==> config.mk <==
export PLATFORM = asap7
export DESIGN_NAME = cnt_run_ctrl
export DESIGN_NICKNAME = d
export VERILOG_FILES = /design/src/rtl/cnt_run_ctrl_pkg.sv /design/src/rtl/cnt_run_ctrl_sat_cnt.sv /design/src/rtl/cnt_run_ctrl.sv
export SDC_FILE = /design/constraint.sdc
export NUM_CORES = 1
export LEC_CHECK = 0
export ABC_AREA = 0
export BUFFER_PORTS_ARGS = -buffer_cell BUFx4_ASAP7_75t_R
export CORE_MARGIN = 3
export CORE_UTILIZATION = 45
export CORNER = WC
export CTS_BUF_LIST = BUFx8_ASAP7_75t_R
export DETAILED_ROUTE_END_ITERATION = 10
export GPL_TIMING_DRIVEN = 0
export PLACE_DENSITY_LB_ADDON = 0.25
export SLEW_MARGIN = 20
export SYNTH_ARGS = -nofsm -noshare
export SYNTH_HDL_FRONTEND = slang
export SYNTH_SLANG_ARGS = --single-unit
==> constraint.sdc <==
# times in ps, capacitances in fF
create_clock -name clk -period 580 [get_ports clk]
set_input_delay 87 -clock clk [delete_from_list [all_inputs] [get_ports clk]]
set_output_delay 87 -clock clk [all_outputs]
set_load 2 [all_outputs]
==> src/rtl/cnt_run_ctrl_pkg.sv <==
// Shared types and widths for the counter run controller.
// No logic here; latency and backpressure do not apply.
package cnt_run_ctrl_pkg;

    localparam int RUNS_W = 8;
    localparam int LAT_W  = 16;

    localparam logic [LAT_W-1:0] LAT_MAX = {LAT_W{1'b1}};

    typedef enum logic [1:0] {
        ST_IDLE   = 2'd0,
        ST_RUN    = 2'd1,
        ST_GAP    = 2'd2,
        ST_FINISH = 2'd3
    } state_e;

endpackage

==> src/rtl/cnt_run_ctrl_sat_cnt.sv <==
// Saturating up-counter with synchronous clear (clear wins over enable); result visible 1 cycle later.
// No backpressure: counts whenever enabled, holds at all-ones.
module cnt_run_ctrl_sat_cnt #(
    parameter int W = 16
) (
    input  logic         clk,
    input  logic         rst_n,
    input  logic         clr,
    input  logic         en,
    output logic [W-1:0] cnt_o
);

    logic [W-1:0] cnt_q;
    logic [W-1:0] cnt_d;

    always_comb begin
        cnt_d = cnt_q;
        if (clr) begin
            cnt_d = '0;
        end else if (en && (cnt_q != {W{1'b1}})) begin
            cnt_d = cnt_q + 1'b1;
        end
    end

    always_ff @(posedge clk or negedge rst_n) begin
        if (!rst_n) begin
            cnt_q <= '0;
        end else begin
            cnt_q <= cnt_d;
        end
    end

    assign cnt_o = cnt_q;

endmodule

==> src/rtl/cnt_run_ctrl.sv <==
// Drives counter enable, measures per-run latency and guards runs with a timeout; all outputs registered, 1-cycle response.
// No backpressure: i_start is dropped unless IDLE, i_abort always wins.
module cnt_run_ctrl
    import cnt_run_ctrl_pkg::*;
#(
    parameter int TIMEOUT_CYC = 1000,
    parameter int GAP_CYC     = 2
) (
    input  logic              clk,
    input  logic              rst_n,
    input  logic              i_start,
    input  logic [RUNS_W-1:0] i_nb_runs,
    input  logic              i_abort,
    output logic              o_en_cnt,
    input  logic              i_cnt_done,
    output logic              o_busy,
    output logic              o_done,
    output logic              o_err_timeout,
    output logic [RUNS_W-1:0] o_runs_done,
    output logic [LAT_W-1:0]  o_last_latency
);

    localparam logic [LAT_W-1:0] TIMEOUT_V  = LAT_W'(TIMEOUT_CYC);
    localparam logic [LAT_W-1:0] GAP_LAST_V = LAT_W'(GAP_CYC - 1);

    state_e            state_q, state_d;
    logic [RUNS_W-1:0] nb_runs_q, nb_runs_d;
    logic [RUNS_W-1:0] runs_done_q, runs_done_d;
    logic [RUNS_W-1:0] runs_inc;
    logic [LAT_W-1:0]  last_lat_q, last_lat_d;
    logic              err_q, err_d;
    logic              en_q, en_d;
    logic              busy_q, busy_d;
    logic              done_q, done_d;

    logic              lat_en, gap_en;
    logic [LAT_W-1:0]  lat_cnt, lat_inc, gap_cnt;

    // Both counters sit at zero on the first cycle of their state.
    assign lat_en = (state_q == ST_RUN);
    assign gap_en = (state_q == ST_GAP);

    cnt_run_ctrl_sat_cnt #(.W(LAT_W)) u_lat_cnt (
        .clk   (clk),
        .rst_n (rst_n),
        .clr   (!lat_en),
        .en    (lat_en),
        .cnt_o (lat_cnt)
    );

    cnt_run_ctrl_sat_cnt #(.W(LAT_W)) u_gap_cnt (
        .clk   (clk),
        .rst_n (rst_n),
        .clr   (!gap_en),
        .en    (gap_en),
        .cnt_o (gap_cnt)
    );

    // Latency including the current RUN cycle.
    assign lat_inc = (lat_cnt == LAT_MAX) ? LAT_MAX : lat_cnt + 1'b1;

    always_comb begin
        state_d     = state_q;
        nb_runs_d   = nb_runs_q;
        runs_done_d = runs_done_q;
        last_lat_d  = last_lat_q;
        err_d       = err_q;
        runs_inc    = runs_done_q + 1'b1;

        if (i_abort) begin
            state_d = ST_IDLE;
        end else begin
            case (state_q)
                ST_IDLE: begin
                    if (i_start) begin
                        nb_runs_d   = i_nb_runs;
                        runs_done_d = '0;
                        err_d       = 1'b0;
                        state_d     = (i_nb_runs == '0) ? ST_FINISH : ST_RUN;
                    end
                end
                ST_RUN: begin
                    if (i_cnt_done) begin
                        last_lat_d  = lat_inc;
                        runs_done_d = runs_inc;
                        state_d     = (runs_inc == nb_runs_q) ? ST_FINISH : ST_GAP;
                    end else if (lat_inc == TIMEOUT_V) begin
                        err_d   = 1'b1;
                        state_d = ST_FINISH;
                    end
                end
                ST_GAP: begin
                    if (gap_cnt == GAP_LAST_V) begin
                        state_d = ST_RUN;
                    end
                end
                ST_FINISH: begin
                    state_d = ST_IDLE;
                end
                default: begin
                    state_d = ST_IDLE;
                end
            endcase
        end

        en_d   = (state_d == ST_RUN);
        busy_d = (state_d != ST_IDLE);
        done_d = (state_d == ST_FINISH);
    end

    always_ff @(posedge clk or negedge rst_n) begin
        if (!rst_n) begin
            state_q     <= ST_IDLE;
            nb_runs_q   <= '0;
            runs_done_q <= '0;
            last_lat_q  <= '0;
            err_q       <= 1'b0;
            en_q        <= 1'b0;
            busy_q      <= 1'b0;
            done_q      <= 1'b0;
        end else begin
            state_q     <= state_d;
            nb_runs_q   <= nb_runs_d;
            runs_done_q <= runs_done_d;
            last_lat_q  <= last_lat_d;
            err_q       <= err_d;
            en_q        <= en_d;
            busy_q      <= busy_d;
            done_q      <= done_d;
        end
    end

    assign o_en_cnt       = en_q;
    assign o_busy         = busy_q;
    assign o_done         = done_q;
    assign o_err_timeout  = err_q;
    assign o_runs_done    = runs_done_q;
    assign o_last_latency = last_lat_q;

endmodule

==> asap7_excerpts/config.mk <==
# From asap7/config.mk (excerpt)
# A value set with ?= is a default, which the design's own settings replace.
export DONT_USE_CELLS          = *x1p*_ASAP7* *xp*_ASAP7*
export DONT_USE_CELLS          += SDF* ICG*
export IO_PLACER_H             ?= M4
export IO_PLACER_V             ?= M5
export PLACE_DENSITY ?= 0.60
export MIN_ROUTING_LAYER       ?= M2
export MIN_CLK_ROUTING_LAYER   ?= M4
export MAX_ROUTING_LAYER       ?= M7
==> asap7_excerpts/tech.lef <==
# From asap7/lef/asap7_tech_1x_201209.lef (excerpt)
LAYER M1
  TYPE ROUTING ;
  DIRECTION VERTICAL ;
  PITCH 0.036 ;
  WIDTH 0.018 ;
END M1
LAYER M2
  TYPE ROUTING ;
  DIRECTION HORIZONTAL ;
  WIDTH 0.018 ;
  PITCH 0.045 0.036 ;
END M2
LAYER M3
  TYPE ROUTING ;
  DIRECTION VERTICAL ;
  PITCH 0.036 ;
  WIDTH 0.018 ;
END M3
LAYER M4
  TYPE ROUTING ;
  DIRECTION HORIZONTAL ;
  PITCH 0.048 ;
  WIDTH 0.024 ;
END M4
LAYER M5
  TYPE ROUTING ;
  DIRECTION VERTICAL ;
  PITCH 0.048 ;
  WIDTH 0.024 ;
END M5
LAYER M6
  TYPE ROUTING ;
  DIRECTION HORIZONTAL ;
  PITCH 0.064 ;
  WIDTH 0.032 ;
END M6
LAYER M7
  TYPE ROUTING ;
  DIRECTION VERTICAL ;
  PITCH 0.064 ;
  WIDTH 0.032 ;
  TYPE ROUTING ;
  DIRECTION VERTICAL ;
END M7
# From asap7/lef/asap7sc7p5t_28_R_1x_220121a.lef (excerpt)
SITE asap7sc7p5t
  CLASS CORE ;
  SIZE 0.054 BY 0.270 ;
END asap7sc7p5t
==> asap7_excerpts/setRC.tcl <==
# From asap7/setRC.tcl (excerpt)
# kohm/um and fF/um, for estimates until the routed wires are extracted.
set_layer_rc -layer M2 -resistance 4.62311E-02 -capacitance 1.84542E-01
set_layer_rc -layer M3 -resistance 3.63251E-02 -capacitance 1.53955E-01
set_layer_rc -layer M4 -resistance 2.03083E-02 -capacitance 1.89434E-01
set_layer_rc -layer M5 -resistance 1.93005E-02 -capacitance 1.71593E-01
set_layer_rc -layer M6 -resistance 1.18619E-02 -capacitance 1.76146E-01
set_layer_rc -layer M7 -resistance 1.25311E-02 -capacitance 1.47030E-01
set_wire_rc -signal -resistance 3.23151E-02 -capacitance 1.73323E-01
set_wire_rc -clock -resistance 5.13971E-02 -capacitance 1.44549E-01
==> asap7_excerpts/cells.lib <==
/* An excerpt, not the whole library; the values are those that the flow read. Cells: for some kinds
   of gate, the type with the most total area after synthesis (run 1). Some cells of the worst setup
   path after synthesis (run 1) are included. Some of that path's arcs have their delay table, with
   only the index points near the path's slews and loads. Of an arc's conditions, only those that
   set its delay on the path are kept. The other tables are samples, cut to their first index
   points. All files have the units and conditions of the first. Other cells, attributes and tables
   are omitted. */
/* asap7/lib/NLDM/asap7sc7p5t_INVBUF_RVT_SS_nldm_220122.lib.gz */
library (asap7sc7p5t_INVBUF_RVT_SS_nldm_211120) {
  delay_model : table_lookup;
  capacitive_load_unit (1,ff);
  leakage_power_unit : "1pW";
  time_unit : "1ps";
  voltage_unit : "1V";
  nom_temperature : 100;
  nom_voltage : 0.63;
  operating_conditions (PVT_0P63V_100C) {
    process : 1;
    temperature : 100;
    voltage : 0.63;
  }
  lu_table_template (delay_template_7x7_x1) {
    variable_1 : input_net_transition;
    variable_2 : total_output_net_capacitance;
  }
  cell (BUFx6f_ASAP7_75t_R) {
    area : 0.1458;
    pin (Y) {
      direction : output;
      function : "A";
      max_capacitance : 184.32;
      timing () {
        related_pin : "A";
        timing_sense : positive_unate;
        timing_type : combinational;
        cell_fall (delay_template_7x7_x1) {
          index_1 ("10, 20, 40");
          index_2 ("2.88, 5.76, 11.52");
          values ( \
            "25.3251, 28.6431, 34.2268", \
            "28.8082, 32.1925, 37.8381", \
            "35.6888, 39.0962, 44.7122" \
          );
        }
      }
    }
    pin (A) {
      direction : input;
      capacitance : 1.11924;
      rise_capacitance : 1.11924;
      fall_capacitance : 1.11802;
    }
  }
  cell (INVx1_ASAP7_75t_R) {
    area : 0.04374;
    leakage_power () {
      value : 707.158;
    }
    pin (Y) {
      direction : output;
      function : "!A";
      max_capacitance : 46.08;
    }
    pin (A) {
      direction : input;
      capacitance : 0.578766;
      rise_capacitance : 0.578766;
      fall_capacitance : 0.578112;
    }
  }
}
/* asap7/lib/NLDM/asap7sc7p5t_OA_RVT_SS_nldm_211120.lib.gz */
library (asap7sc7p5t_OA_RVT_SS_nldm_211120) {
  lu_table_template (delay_template_7x7_x1) {
    variable_1 : input_net_transition;
    variable_2 : total_output_net_capacitance;
  }
  cell (OA211x2_ASAP7_75t_R) {
    area : 0.11664;
    pin (Y) {
      direction : output;
      function : "(A1 * B * C) + (A2 * B * C)";
      max_capacitance : 92.16;
      timing () {
        related_pin : "B";
        timing_sense : positive_unate;
        timing_type : combinational;
        when : "(A1 * A2 * C)";
        cell_fall (delay_template_7x7_x1) {
          index_1 ("20, 40");
          index_2 ("1.44, 2.88");
          values ( \
            "57.5715, 63.7942", \
            "64.5959, 70.8144" \
          );
        }
      }
    }
    pin (A1) {
      direction : input;
      capacitance : 0.452518;
      rise_capacitance : 0.450054;
      fall_capacitance : 0.452518;
    }
    pin (A2) {
      direction : input;
      capacitance : 0.481403;
      rise_capacitance : 0.481403;
      fall_capacitance : 0.480953;
    }
    pin (B) {
      direction : input;
      capacitance : 0.364942;
      rise_capacitance : 0.364942;
      fall_capacitance : 0.359935;
    }
    pin (C) {
      direction : input;
      capacitance : 0.375156;
      rise_capacitance : 0.375156;
      fall_capacitance : 0.368269;
    }
  }
  cell (OA21x2_ASAP7_75t_R) {
    area : 0.10206;
    leakage_power () {
      value : 2495.68;
    }
    pin (Y) {
      direction : output;
      function : "(A1 * B) + (A2 * B)";
      max_capacitance : 92.16;
    }
    pin (A1) {
      direction : input;
      capacitance : 0.513005;
      rise_capacitance : 0.508331;
      fall_capacitance : 0.513005;
    }
    pin (A2) {
      direction : input;
      capacitance : 0.542924;
      rise_capacitance : 0.542924;
      fall_capacitance : 0.542145;
    }
    pin (B) {
      direction : input;
      capacitance : 0.531608;
      rise_capacitance : 0.531608;
      fall_capacitance : 0.525547;
    }
  }
}
/* asap7/lib/NLDM/asap7sc7p5t_SEQ_RVT_SS_nldm_220123.lib */
library (asap7sc7p5t_SEQ_RVT_SS_nldm_220123) {
  power_lut_template (passive_power_template_7x1) {
    variable_1 : input_transition_time;
  }
  cell (DFFASRHQNx1_ASAP7_75t_R) {
    area : 0.37908;
    leakage_power () {
      value : 4004.39;
    }
    pin (QN) {
      direction : output;
      function : "IQN";
      max_capacitance : 46.08;
    }
    pin (CLK) {
      direction : input;
      capacitance : 0.433982;
      rise_capacitance : 0.433982;
      fall_capacitance : 0.433396;
      internal_power () {
        when : "(!D * !RESETN * !SETN * !QN)";
        rise_power (passive_power_template_7x1) {
          index_1 ("5, 10, 20");
          values ( \
            "0.212268, 0.210696, 0.208206" \
          );
        }
      }
    }
    pin (D) {
      direction : input;
      capacitance : 0.527811;
      rise_capacitance : 0.527811;
      fall_capacitance : 0.521693;
    }
    pin (RESETN) {
      direction : input;
      capacitance : 0.704025;
      rise_capacitance : 0.704025;
      fall_capacitance : 0.701066;
    }
    pin (SETN) {
      direction : input;
      capacitance : 1.02641;
      rise_capacitance : 1.02641;
      fall_capacitance : 1.0259;
    }
    ff (IQN,IQNN) {
      clear : "!SETN";
      clocked_on : "CLK";
      next_state : "!D";
      preset : "!RESETN";
    }
  }
}
/* asap7/lib/NLDM/asap7sc7p5t_SIMPLE_RVT_SS_nldm_211120.lib.gz */
library (asap7sc7p5t_SIMPLE_RVT_SS_nldm_211120) {
  lu_table_template (delay_template_7x7_x1) {
    variable_1 : input_net_transition;
    variable_2 : total_output_net_capacitance;
  }
  cell (AND2x2_ASAP7_75t_R) {
    area : 0.08748;
    leakage_power () {
      value : 2258.46;
    }
    pin (Y) {
      direction : output;
      function : "(A * B)";
      max_capacitance : 92.16;
    }
    pin (A) {
      direction : input;
      capacitance : 0.447496;
      rise_capacitance : 0.447496;
      fall_capacitance : 0.437154;
    }
    pin (B) {
      direction : input;
      capacitance : 0.490388;
      rise_capacitance : 0.489888;
      fall_capacitance : 0.490388;
    }
  }
  cell (NAND2x2_ASAP7_75t_R) {
    area : 0.1458;
    pin (Y) {
      direction : output;
      function : "(!A) + (!B)";
      max_capacitance : 92.16;
      timing () {
        related_pin : "A";
        timing_sense : negative_unate;
        timing_type : combinational;
        cell_rise (delay_template_7x7_x1) {
          index_1 ("20, 40, 80");
          index_2 ("2.88, 5.76");
          values ( \
            "24.9434, 34.3372", \
            "32.4294, 42.0363", \
            "43.7543, 56.1302" \
          );
        }
      }
    }
    pin (A) {
      direction : input;
      capacitance : 1.79122;
      rise_capacitance : 1.79122;
      fall_capacitance : 1.73033;
    }
    pin (B) {
      direction : input;
      capacitance : 1.91095;
      rise_capacitance : 1.91095;
      fall_capacitance : 1.90864;
    }
  }
  cell (NOR2x1_ASAP7_75t_R) {
    area : 0.08748;
    leakage_power () {
      value : 1352.53;
    }
    pin (Y) {
      direction : output;
      function : "(!A * !B)";
      max_capacitance : 46.08;
    }
    pin (A) {
      direction : input;
      capacitance : 0.940205;
      rise_capacitance : 0.913092;
      fall_capacitance : 0.940205;
    }
    pin (B) {
      direction : input;
      capacitance : 0.955654;
      rise_capacitance : 0.955654;
      fall_capacitance : 0.953931;
    }
  }
  cell (OR4x2_ASAP7_75t_R) {
    area : 0.11664;
    pin (Y) {
      direction : output;
      function : "(A) + (B) + (C) + (D)";
      max_capacitance : 92.16;
      timing () {
        related_pin : "C";
        timing_sense : positive_unate;
        timing_type : combinational;
        cell_fall (delay_template_7x7_x1) {
          index_1 ("40, 80");
          index_2 ("1.44, 2.88");
          values ( \
            "75.8682, 83.1875", \
            "82.721, 90.0424" \
          );
        }
      }
    }
    pin (A) {
      direction : input;
      capacitance : 0.552405;
      rise_capacitance : 0.552405;
      fall_capacitance : 0.549539;
    }
    pin (B) {
      direction : input;
      capacitance : 0.507768;
      rise_capacitance : 0.502004;
      fall_capacitance : 0.507768;
    }
    pin (C) {
      direction : input;
      capacitance : 0.505396;
      rise_capacitance : 0.498599;
      fall_capacitance : 0.505396;
    }
    pin (D) {
      direction : input;
      capacitance : 0.523285;
      rise_capacitance : 0.51394;
      fall_capacitance : 0.523285;
    }
  }
}
* Use of the excerpt's cells after synthesis (run 1)
Instances and area:
- DFFASRHQNx1 | count 70, area 26.536 um^2
- OA21x2 | count 27, area 2.756 um^2
- NOR2x1 | count 27, area 2.362 um^2
- INVx1 | count 46, area 2.012 um^2
- AND2x2 | count 22, area 1.925 um^2
- OA211x2 | count 6, area 0.700 um^2
- BUFx6f | count 3, area 0.437 um^2
- OR4x2 | count 3, area 0.350 um^2
- NAND2x2 | count 2, area 0.292 um^2
- types not in the excerpt (23) | count 177, area 18.181 um^2
- total | count 383, area 55.550 um^2

* Slew, load and delay along the worst setup path after synthesis (run 1)
Ideal clock, no wire load.
Launch: path type register to register, launch clock arrival 0.0 ps
Arc by arc:
- DFFASRHQNx1 | pins CLK->QN, transitions rise->fall, input slew 0.0 ps, output load 4.07 fF, cell delay 110.6 ps, output arrival 110.6 ps
- OR4x2 | pins C->Y, transitions fall->fall, input slew 71.3 ps, output load 1.97 fF, cell delay 83.9 ps, output arrival 194.5 ps
- OR5x1 | pins D->Y, transitions fall->fall, input slew 31.2 ps, output load 1.12 fF, cell delay 78.4 ps, output arrival 272.8 ps
- BUFx6f | pins A->Y, transitions fall->fall, input slew 30.8 ps, output load 4.30 fF, cell delay 34.2 ps, output arrival 307.1 ps
- OA211x2 | pins A1->Y, transitions fall->fall, input slew 15.0 ps, output load 4.91 fF, cell delay 64.0 ps, output arrival 371.1 ps
- NAND2x2 | pins A->Y, transitions fall->rise, input slew 41.7 ps, output load 3.15 fF, cell delay 33.8 ps, output arrival 404.9 ps
- OAI21x1 | pins A2->Y, transitions rise->fall, input slew 38.5 ps, output load 0.36 fF, cell delay 16.7 ps, output arrival 421.5 ps
- OA211x2 | pins B->Y, transitions fall->fall, input slew 21.5 ps, output load 1.12 fF, cell delay 56.7 ps, output arrival 478.3 ps
- BUFx6f | pins A->Y, transitions fall->fall, input slew 23.0 ps, output load 0.52 fF, cell delay 27.1 ps, output arrival 505.3 ps
At the end point: arrival time 505.3 ps, data required time 569.4 ps, path slack 64.1 ps

==> impl_metrics.yaml, run 1 <==
power_and_ir_drop:
  powerDensity_nw_per_um2: 4270
  p_leak_nw: 717
  ir_drop_uv: 3380
  p_total_mw: 0.290
drt:
  wl_m4_um: 91
  vias_per_cell: 6.49
  m3_length_um: 538
  drt_pre_antenna_iters: 4
  ant_nets: 0
  vias: 3830
  wl_per_cell_um: 1.85
  drtIter0Drc: 103
  drc: 0
  top_layer_used: "M5"
  drt-m2-wl_um: 431
  wirelength_mm: 1.09
critical_path:
  crit_type: "flop to flop"
  endpoint_kind: "flop"
  cp.depth: 8
  cp_top_family: "simple AND/OR/NAND/NOR gates"
  reg2reg_from: "o_runs_done[1]$_DFFE_PN0P_"
  path_cells: "OR5x1 > BUFx2 > OA211x2 > AO221x1 > OR5x1 > OA21x2 > INVx2 > AND2x2"
  max_stage_delay_ps: 126
  reg2reg_slack_ps: 41
  cp_num_buf_inv: 2
  reg2reg_depth: 8
  crit_path_frequent_cell: "OR5x1"
  cp_max_fo: 7
  critPathArrivalTime_ps: 584
  startpoint_type: "flop"
  endpoint: "o_done$_DFF_PN0_"
  crit_path_start: "o_runs_done[1]$_DFFE_PN0P_"
  reg2reg_to: "o_done$_DFF_PN0_"
  worstPathRequired_ps: 625
  slowest_stage: "DFFASRHQNx1"
cells_and_area:
  drive_gt1_frac: 0.325
  multi_input_comb_area_sq_um: 25.4
  num_antenna_cells: 0
  fin_nets: 518
  area_growth_syn_to_layout_pct: 22.1
  mostFrequentLayoutCells: "DFFASRHQNx1 (70), TIEHIx1 (70), INVx1 (46), BUFx4 (40)"
  ff_latch_area_sq_um: 26.5
  finish.utilization: 0.567
  fillerInstances: 625
timing:
  maxSlewViolCount: 0
  worst_slew_pin_slew_ps: 105
  hold_viol_final: 0
  finClkSkew_ps: 5.38
  rsz0062_at_grt: "false"
  setup_viol: 0
  post-route-min-period_ps: 539
  fmax_mhz: 1860
  tns_ps: 0
  slew_headroom: 0.672
  timing.final.crit_share: 0.929
cts:
  holdBufCountCts: 0
  postCtsResizedCells: 0
  cts_buffer_depth: 2
  clk_latency_ps: 77
  root_buffer: "BUFx8"
  htree_levels: 3
  cts_made_buffers: 9
  cts.clk_slew.worst_paths_ps: 23
  cts_tree: "done"
  cts.sinks: 70
  postCtsSetupRepairBufs: 0
place:
  place_hpwl_um: 823
  gp_congestion: 0.549
  port_buffers: 40
synthesis:
  synth_async_sr_flop_share: 1.00
  synth_warnings: 1
  synthXorXnorAreaFrac: 0.0520
  synth_compound_area_frac: 0.161
  synthCells: 383
  synth_comb_area_leader: "simple AND/OR/NAND/NOR gates"
  synth-main-ff-cell: "DFFASRHQNx1"
  yosysUniqueCellTypes: 32
  yosys_register_bits: 70
  seq_area_frac_synth: 0.478
  syn_area_per_cell_sq_um: 0.145
  syn-cell-area_sq_um: 55.6
  synth_fa_ha_area_frac: 0
  yosys.area_share.simple: 0.243
global_routing:
  track_usage: 0.0457
  grt_pass1_vias: 3468
  grt_first_pass_wirelength_mm: 1.79
  grt_max_degree: 71
  overflow: 0
worst_hold_path:
  min_path_type: "primary input to asynchronous set/reset pin"
floorplanning:
  io_pins: 41
  rows: 40
  die_y_um: 17.1
  initial_core_util: 0.465
  dieArea_sq_um: 293
  dieWidth_um: 17.1
  core-area_sq_um: 120
flow_run:
  maxCapViolCount: 0
outcome:
  status: "completed"
state kept, by name (all words and copies together), names as in the netlist:
register / cells
o_done: 1
o_err_timeout: 1
o_en_cnt: 1
nb_runs_q: 8
o_runs_done: 8
u_gap_cnt.cnt_o: 16
o_last_latency: 16
o_busy: 1
u_lat_cnt.cnt_o: 16
state_q: 2
final cells by class:
cell class / count / share of cell area
well taps: 80 / 0.0344
repair buffers: 42 / 0.0697
plain buffers: 18 / 0.0226
inverters: 47 / 0.0305
clock buffers: 10 / 0.0258
flip-flops and latches: 70 / 0.391
tie cells: 70 / 0.0452
multi-input cells: 247 / 0.374
clock inverters: 6 / 0.00645
synthesized netlist by cell type, types with 2 or more instances:
master       count  area, sq um
NAND3x1          2        0.321
AO22x1           3        0.394
AND5x1           2        0.233
AO32x1           2        0.233
AND4x1           7        0.714
DFFASRHQNx1     70         26.5
OR4x2            3        0.350
NAND2x2          2        0.292
NOR2x1          27         2.36
AND2x2          22         1.92
XOR2x2           6        0.962
XNOR2x2         12         1.92
NAND2x1         19         1.66
OA211x2          6        0.700
AOI21x1          9         1.05
OR4x1            9        0.919
OR2x2            9        0.787
OAI21x1         13         1.52
AND3x1          14         1.22
AO221x1          2        0.292
OR5x1            6        0.700
OR3x1           20         1.75
BUFx2           15         1.09
INVx1           46         2.01
OA21x2          27         2.76
AO21x1          22         1.92
BUFx6f           3        0.437
stage by stage:
stage                     instances  setup WS [ps]  hold WS (ps)  cell area, sq um
after floorplan                 452           64.1          58.8              58.6
after global placement          572           51.9          84.3              65.0
after detailed placement        572           49.2          84.9              65.0
after CTS                       588           42.0          52.5              67.2
after global routing            590           28.5          10.1              67.8
final                           590           41.2          15.0              67.8
how the worst min path moves through the flow:
stage                                           to  slack, ps                      startpoint
floorplan                 nb_runs_q[0]$_DFFE_PN0P_         59                           rst_n
global placement    o_last_latency[10]$_DFFE_PN0P_         84  o_last_latency[10]$_DFFE_PN0P_
detailed placement  o_last_latency[10]$_DFFE_PN0P_         85  o_last_latency[10]$_DFFE_PN0P_
CTS                       nb_runs_q[4]$_DFFE_PN0P_         53                    i_nb_runs[4]
global route         o_last_latency[7]$_DFFE_PN0P_         10                           rst_n
finish               o_last_latency[7]$_DFFE_PN0P_         15                           rst_n
layer usage:
| metal | vias up | track usage |
|---|---|---|
| M7 | - | 0 |
| M6 | 0 | 0 |
| M5 | 0 | 0.0135 |
| M4 | 46 | 0.0174 |
| M3 | 185 | 0.0903 |
| M2 | 2136 | 0.101 |
| M1 | 1463 | - |
cells by family (layout without fill, tap and decap cells):
| kind of cell | after synthesis | in the layout |
|---|---|---|
| and+or+nand+nor | 144 | 144 |
| AOI/OAI and AO/OA | 85 | 85 |
| DFF | 70 | 70 |
| buffers and inverters | 65 | 123 |
| xor gates and xnor gates | 18 | 18 |
| other | 1 | 70 |
where the power goes:
group	leakage [nW]	total (mW)	switching, mW	internal, mW
logic	535	0.0900	0.0412	0.0483
clock network	39.4	0.0907	0.0419	0.0488
registers	143	0.109	0.00987	0.0991
(Power assumes the default switching activity.)
==> inputs of run 2 (changes only) <==
--- a/config.mk
+++ b/config.mk
@@ -7,6 +7,7 @@
 export LEC_CHECK = 0
 export ABC_AREA = 0
 export BUFFER_PORTS_ARGS = -buffer_cell BUFx4_ASAP7_75t_R
+export CAP_MARGIN = 20
 export CORE_MARGIN = 3
 export CORE_UTILIZATION = 45
 export CORNER = WC
==> constraint.sdc (replaced) <==
# times in ps, capacitances in fF
create_clock -name clk -period 580 [get_ports clk]
set_input_delay 29 -clock clk [delete_from_list [all_inputs] [get_ports clk]]
set_output_delay 29 -clock clk [all_outputs]
set_load 2 [all_outputs]
==> impl_metrics.yaml, run 2 (synthesis results as in run 1) <==
drt:
  drt_pre_antenna_iters: 4
  wirelength_mm: 1.10
  ant_nets: 0
  wl_m4_um: 95
  drtIter0Drc: 82
  m3_length_um: 546
  vias: 3852
  vias_per_cell: 6.44
  wl_per_cell_um: 1.84
  drc: 0
  drt-m2-wl_um: 428
timing:
  maxSlewViolCount: 0
  slew_headroom: 0.671
  fmax_mhz: 1860
  timing.final.crit_share: 0.929
  worst_slew_pin_slew_ps: 105
  finClkSkew_ps: 4.68
  worst_slack_ps: 41.2
  tns_ps: 0
  setup_viol: 0
  post-route-min-period_ps: 539
  hold_viol_final: 0
  rsz0062_at_grt: "false"
cells_and_area:
  num_antenna_cells: 0
  drive_gt1_frac: 0.336
  area_growth_syn_to_layout_pct: 23.1
  fillerInstances: 629
  mostFrequentLayoutCells: "DFFASRHQNx1 (70), TIEHIx1 (70), INVx1 (46), BUFx4 (40)"
  fin_nets: 526
floorplanning:
  die_y_um: 17.1
  dieArea_sq_um: 293
  dieWidth_um: 17.1
  core-area_sq_um: 120
  io_pins: 41
  rows: 40
  initial_core_util: 0.465
power_and_ir_drop:
  powerDensity_nw_per_um2: 4250
  ir_drop_uv: 3380
  p_leak_nw: 725
worst_hold_path:
  min_path_type: "primary input to asynchronous set/reset pin"
outcome:
  status: "completed"
cts:
  cts_tree: "done"
  cts.clk_slew.worst_paths_ps: 23
  root_buffer: "BUFx8"
  cts.sinks: 70
  cts_buffer_depth: 2
  htree_levels: 3
  postCtsSetupRepairBufs: 0
  cts_made_buffers: 9
  clk_latency_ps: 76
global_routing:
  overflow: 0
  track_usage: 0.0459
  grt_pass1_vias: 3494
  grt_max_degree: 71
  grt_first_pass_wirelength_mm: 1.79
critical_path:
  startpoint_type: "flop"
  reg2reg_slack_ps: 41
  endpoint_kind: "flop"
  cp_max_fo: 7
  worstPathRequired_ps: 625
  critPathArrivalTime_ps: 584
  crit_type: "flop to flop"
place:
  preCtsSetupSlack_ps: 49.2
  port_buffers: 40
  gp_congestion: 0.549
  place_hpwl_um: 823
flow_run:
  maxCapViolCount: 0
-- run 2: cell count changes in the layout (fill, tap and decap cells not counted) --
| cell | change |
|---|---|
| BUFx2 | +8 |
-- run 2: layout make-up --
| type | count | area, sq um | area share |
|---|---|---|---|
| well taps | 80 | 2.33 | 0.0341 |
| tie cells | 70 | 3.06 | 0.0448 |
| flip-flops and latches | 70 | 26.5 | 0.388 |
| repair buffers | 50 | 5.31 | 0.0776 |
| clock inverters | 6 | 0.437 | 0.00640 |
| multi-input cells | 247 | 25.4 | 0.371 |
| clock buffers | 10 | 1.75 | 0.0256 |
| plain buffers | 18 | 1.53 | 0.0224 |
| inverters | 47 | 2.07 | 0.0303 |
-- run 2: worst paths after layout --
path                                                  end                            from  depth (start not counted)
setup / recovery                         o_done$_DFF_PN0_      o_runs_done[1]$_DFFE_PN0P_                          8
hold / removal                 o_runs_done[1]$_DFFE_PN0P_                           rst_n                          3
setup reg to reg                         o_done$_DFF_PN0_      o_runs_done[1]$_DFFE_PN0P_                          8
hold reg to reg            o_last_latency[11]$_DFFE_PN0P_  o_last_latency[11]$_DFFE_PN0P_                          1
max in group asynchronous  u_lat_cnt.cnt_o[7]$_DFFE_PN0P_                           rst_n                          3
min in group clk                     state_q[1]$_DFF_PN0_                         i_abort                          3
-- run 2: per-stage QoR --
stage / util / instance area (sq um) / hold WS [ps] / power [mW] / cells
4_1_cts: 0.565 / 67.6 / 11.8 / 0.293 / 594
3_3_place_gp: 0.544 / 65.0 / 78.4 / 0.201 / 572
2_1_floorplan: - / 58.6 / 0.752 / 0.169 / 452
6_report: 0.572 / 68.4 / 10.5 / 0.290 / 598
5_1_grt: 0.572 / 68.4 / 8.12 / 0.303 / 598
3_5_place_dp: 0.544 / 65.0 / 79.0 / 0.201 / 572
-- run 2: repair_timing --
action                                  in CTS  in global routing
endpoints found under the hold margin        6                  8
resized for setup                            0                  0
endpoints found under the setup margin       0                  0
hold buffers                                 6                  2
-- run 2: critical path, cell delays in order (launching register included) --
cell,delay [ps]
DFFASRHQNx1,126
OR5x1,78
BUFx2,46
OA211x2,54
AO221x1,47
OR5x1,62
OA21x2,47
INVx2,17
AND2x2,29
-- run 2: metal layers --
metal	track usage	vias up	part of all wire
M1	-	1479	-
M5	0.0129	0	0.027
M4	0.0174	42	0.086
M6	0	0	0
M7	0	-	0
M2	0.101	2146	0.39
M3	0.0914	185	0.50
-- run 2: where the power goes --
part,internal (mW),switching (mW)
Combinational,0.0488,0.0414
Clock,0.0488,0.0417
Sequential,0.0991,0.00987
==> inputs of run 3 (changes only) <==
--- a/config.mk
+++ b/config.mk
@@ -8,8 +8,10 @@
 export ABC_AREA = 0
 export BUFFER_PORTS_ARGS = -buffer_cell BUFx4_ASAP7_75t_R
 export CAP_MARGIN = 20
+export CELL_PAD_IN_SITES_DETAIL_PLACEMENT = 0
+export CELL_PAD_IN_SITES_GLOBAL_PLACEMENT = 2
 export CORE_MARGIN = 3
-export CORE_UTILIZATION = 45
+export CORE_UTILIZATION = 42
 export CORNER = WC
 export CTS_BUF_LIST = BUFx8_ASAP7_75t_R
 export DETAILED_ROUTE_END_ITERATION = 10
==> impl_metrics.yaml, run 3 (synthesis results as in run 1) <==
timing:
  post-route-min-period_ps: 540
  slew_headroom: 0.668
  tns_ps: 0
  setup_viol: 0
  holdWs_ps: 8.52
  worst_slack_ps: 39.8
  timing.final.crit_share: 0.931
  rsz0062_at_grt: "false"
  worst_slew_pin_slew_ps: 106
  maxSlewViolCount: 0
  hold_viol_final: 0
  fmax_mhz: 1850
  finClkSkew_ps: 4.71
critical_path:
  startpoint_type: "flop"
  path_cells: "OR5x1 > BUFx2 > OA211x2 > AO221x1 > OR5x1 > OA21x2 > INVx2 > AND2x2"
  endpoint_kind: "flop"
  cp_max_fo: 7
  reg2reg_slack_ps: 40
  cp_num_buf_inv: 2
  max_stage_delay_ps: 125
  cp_top_family: "simple AND/OR/NAND/NOR gates"
  slowest_stage: "DFFASRHQNx1"
  critPathArrivalTime_ps: 586
  crit_type: "flop to flop"
  crit_path_frequent_cell: "OR5x1"
  worstPathRequired_ps: 626
cts:
  cts_made_buffers: 9
  htree_levels: 3
  root_buffer: "BUFx8"
  cts_buffer_depth: 2
  postCtsResizedCells: 0
  cts_tree: "done"
  clk_latency_ps: 76
  cts.clk_slew.worst_paths_ps: 22
  postCtsSetupRepairBufs: 0
  holdBufCountCts: 6
  cts.sinks: 70
floorplanning:
  core-area_sq_um: 127
  rows: 41
  dieWidth_um: 17.5
  die_y_um: 17.5
  initial_core_util: 0.438
  io_pins: 41
  dieArea_sq_um: 306
place:
  place_hpwl_um: 841
  port_buffers: 40
  placed_area_sq_um: 65.0
  dp.cells: 574
  preCtsSetupSlack_ps: 47.4
  gp_congestion: 0.544
drt:
  ant_nets: 0
  vias: 3780
  drtIter0Drc: 65
  vias_per_cell: 6.31
  wirelength_mm: 1.12
  drt_pre_antenna_iters: 3
  wl_per_cell_um: 1.87
  drc: 0
outcome:
  status: "completed"
cells_and_area:
  fin_nets: 526
  drive_gt1_frac: 0.329
  num_antenna_cells: 0
  finish.utilization: 0.540
  design_area_sq_um: 68.4
  mostFrequentLayoutCells: "DFFASRHQNx1 (70), TIEHIx1 (70), INVx1 (49), BUFx4 (40)"
  area_growth_syn_to_layout_pct: 23.1
  post_layout_nonfiller_instances: 599
power_and_ir_drop:
  p_total_mw: 0.289
  powerDensity_nw_per_um2: 4220
  p_leak_nw: 724
  ir_drop_uv: 1500
global_routing:
  overflow: 0
  grt_first_pass_wirelength_mm: 1.76
  grt_max_degree: 71
  track_usage: 0.0450
  grt_pass1_vias: 3448
flow_run:
  maxCapViolCount: 0
worst_hold_path:
  min_path_type: "primary input to asynchronous set/reset pin"
run 3: changes by cell type in the layout (fill, tap and decap cells not counted):
cell   delta
INVx5     -1
INVx3     -1
INVx4     -1
INVx2     -2
BUFx8     +1
INVx1     +3
run 3: worst paths after layout:
| path | start | end | cells past startpoint |
|---|---|---|---|
| min in group clk | i_abort | state_q[1]$_DFF_PN0_ | 3 |
| max in group asynchronous | rst_n | u_lat_cnt.cnt_o[8]$_DFFE_PN0P_ | 3 |
| setup / recovery | o_runs_done[1]$_DFFE_PN0P_ | o_done$_DFF_PN0_ | 8 |
| hold reg to reg | o_last_latency[6]$_DFFE_PN0P_ | o_last_latency[6]$_DFFE_PN0P_ | 1 |
| setup reg to reg | o_runs_done[1]$_DFFE_PN0P_ | o_done$_DFF_PN0_ | 8 |
| hold / removal | rst_n | o_last_latency[5]$_DFFE_PN0P_ | 3 |
run 3: area by class of cell:
type,instances,area [sq um]
Multi-Input combinational cell,247,25.4
Sequential cell,70,26.5
Tie cell,70,3.06
Clock inverter,4,0.190
Buffer,18,1.53
Inverter,47,2.07
Timing Repair Buffer,50,5.31
Clock buffer,11,1.92
Fill cell,740,58.3
Tap cell,82,2.39
run 3: worst register-to-register path, stage by stage (launching register included):
cell	delay, ps
DFFASRHQNx1	125
OR5x1	80
BUFx2	46
OA211x2	54
AO221x1	47
OR5x1	66
OA21x2	48
INVx2	17
AND2x2	29
run 3: power by group:
group	leakage, nW	total [mW]	internal (mW)	switching (mW)
Combinational	543	0.0905	0.0488	0.0411
Clock	38.1	0.0892	0.0512	0.0379
Sequential	143	0.109	0.0991	0.00984
Total	724	0.289	0.199	0.0889
run 3: per-layer routing:
| layer | track usage | wire length, um | vias to the layer above |
|---|---|---|---|
| M7 | 0 | 0 | - |
| M4 | 0.0174 | 95 | 38 |
| M6 | 0 | 0 | 0 |
| M1 | - | - | 1478 |
| M5 | 0.0176 | 44 | 0 |
| M2 | 0.0998 | 446 | 2108 |
| M3 | 0.0857 | 532 | 156 |
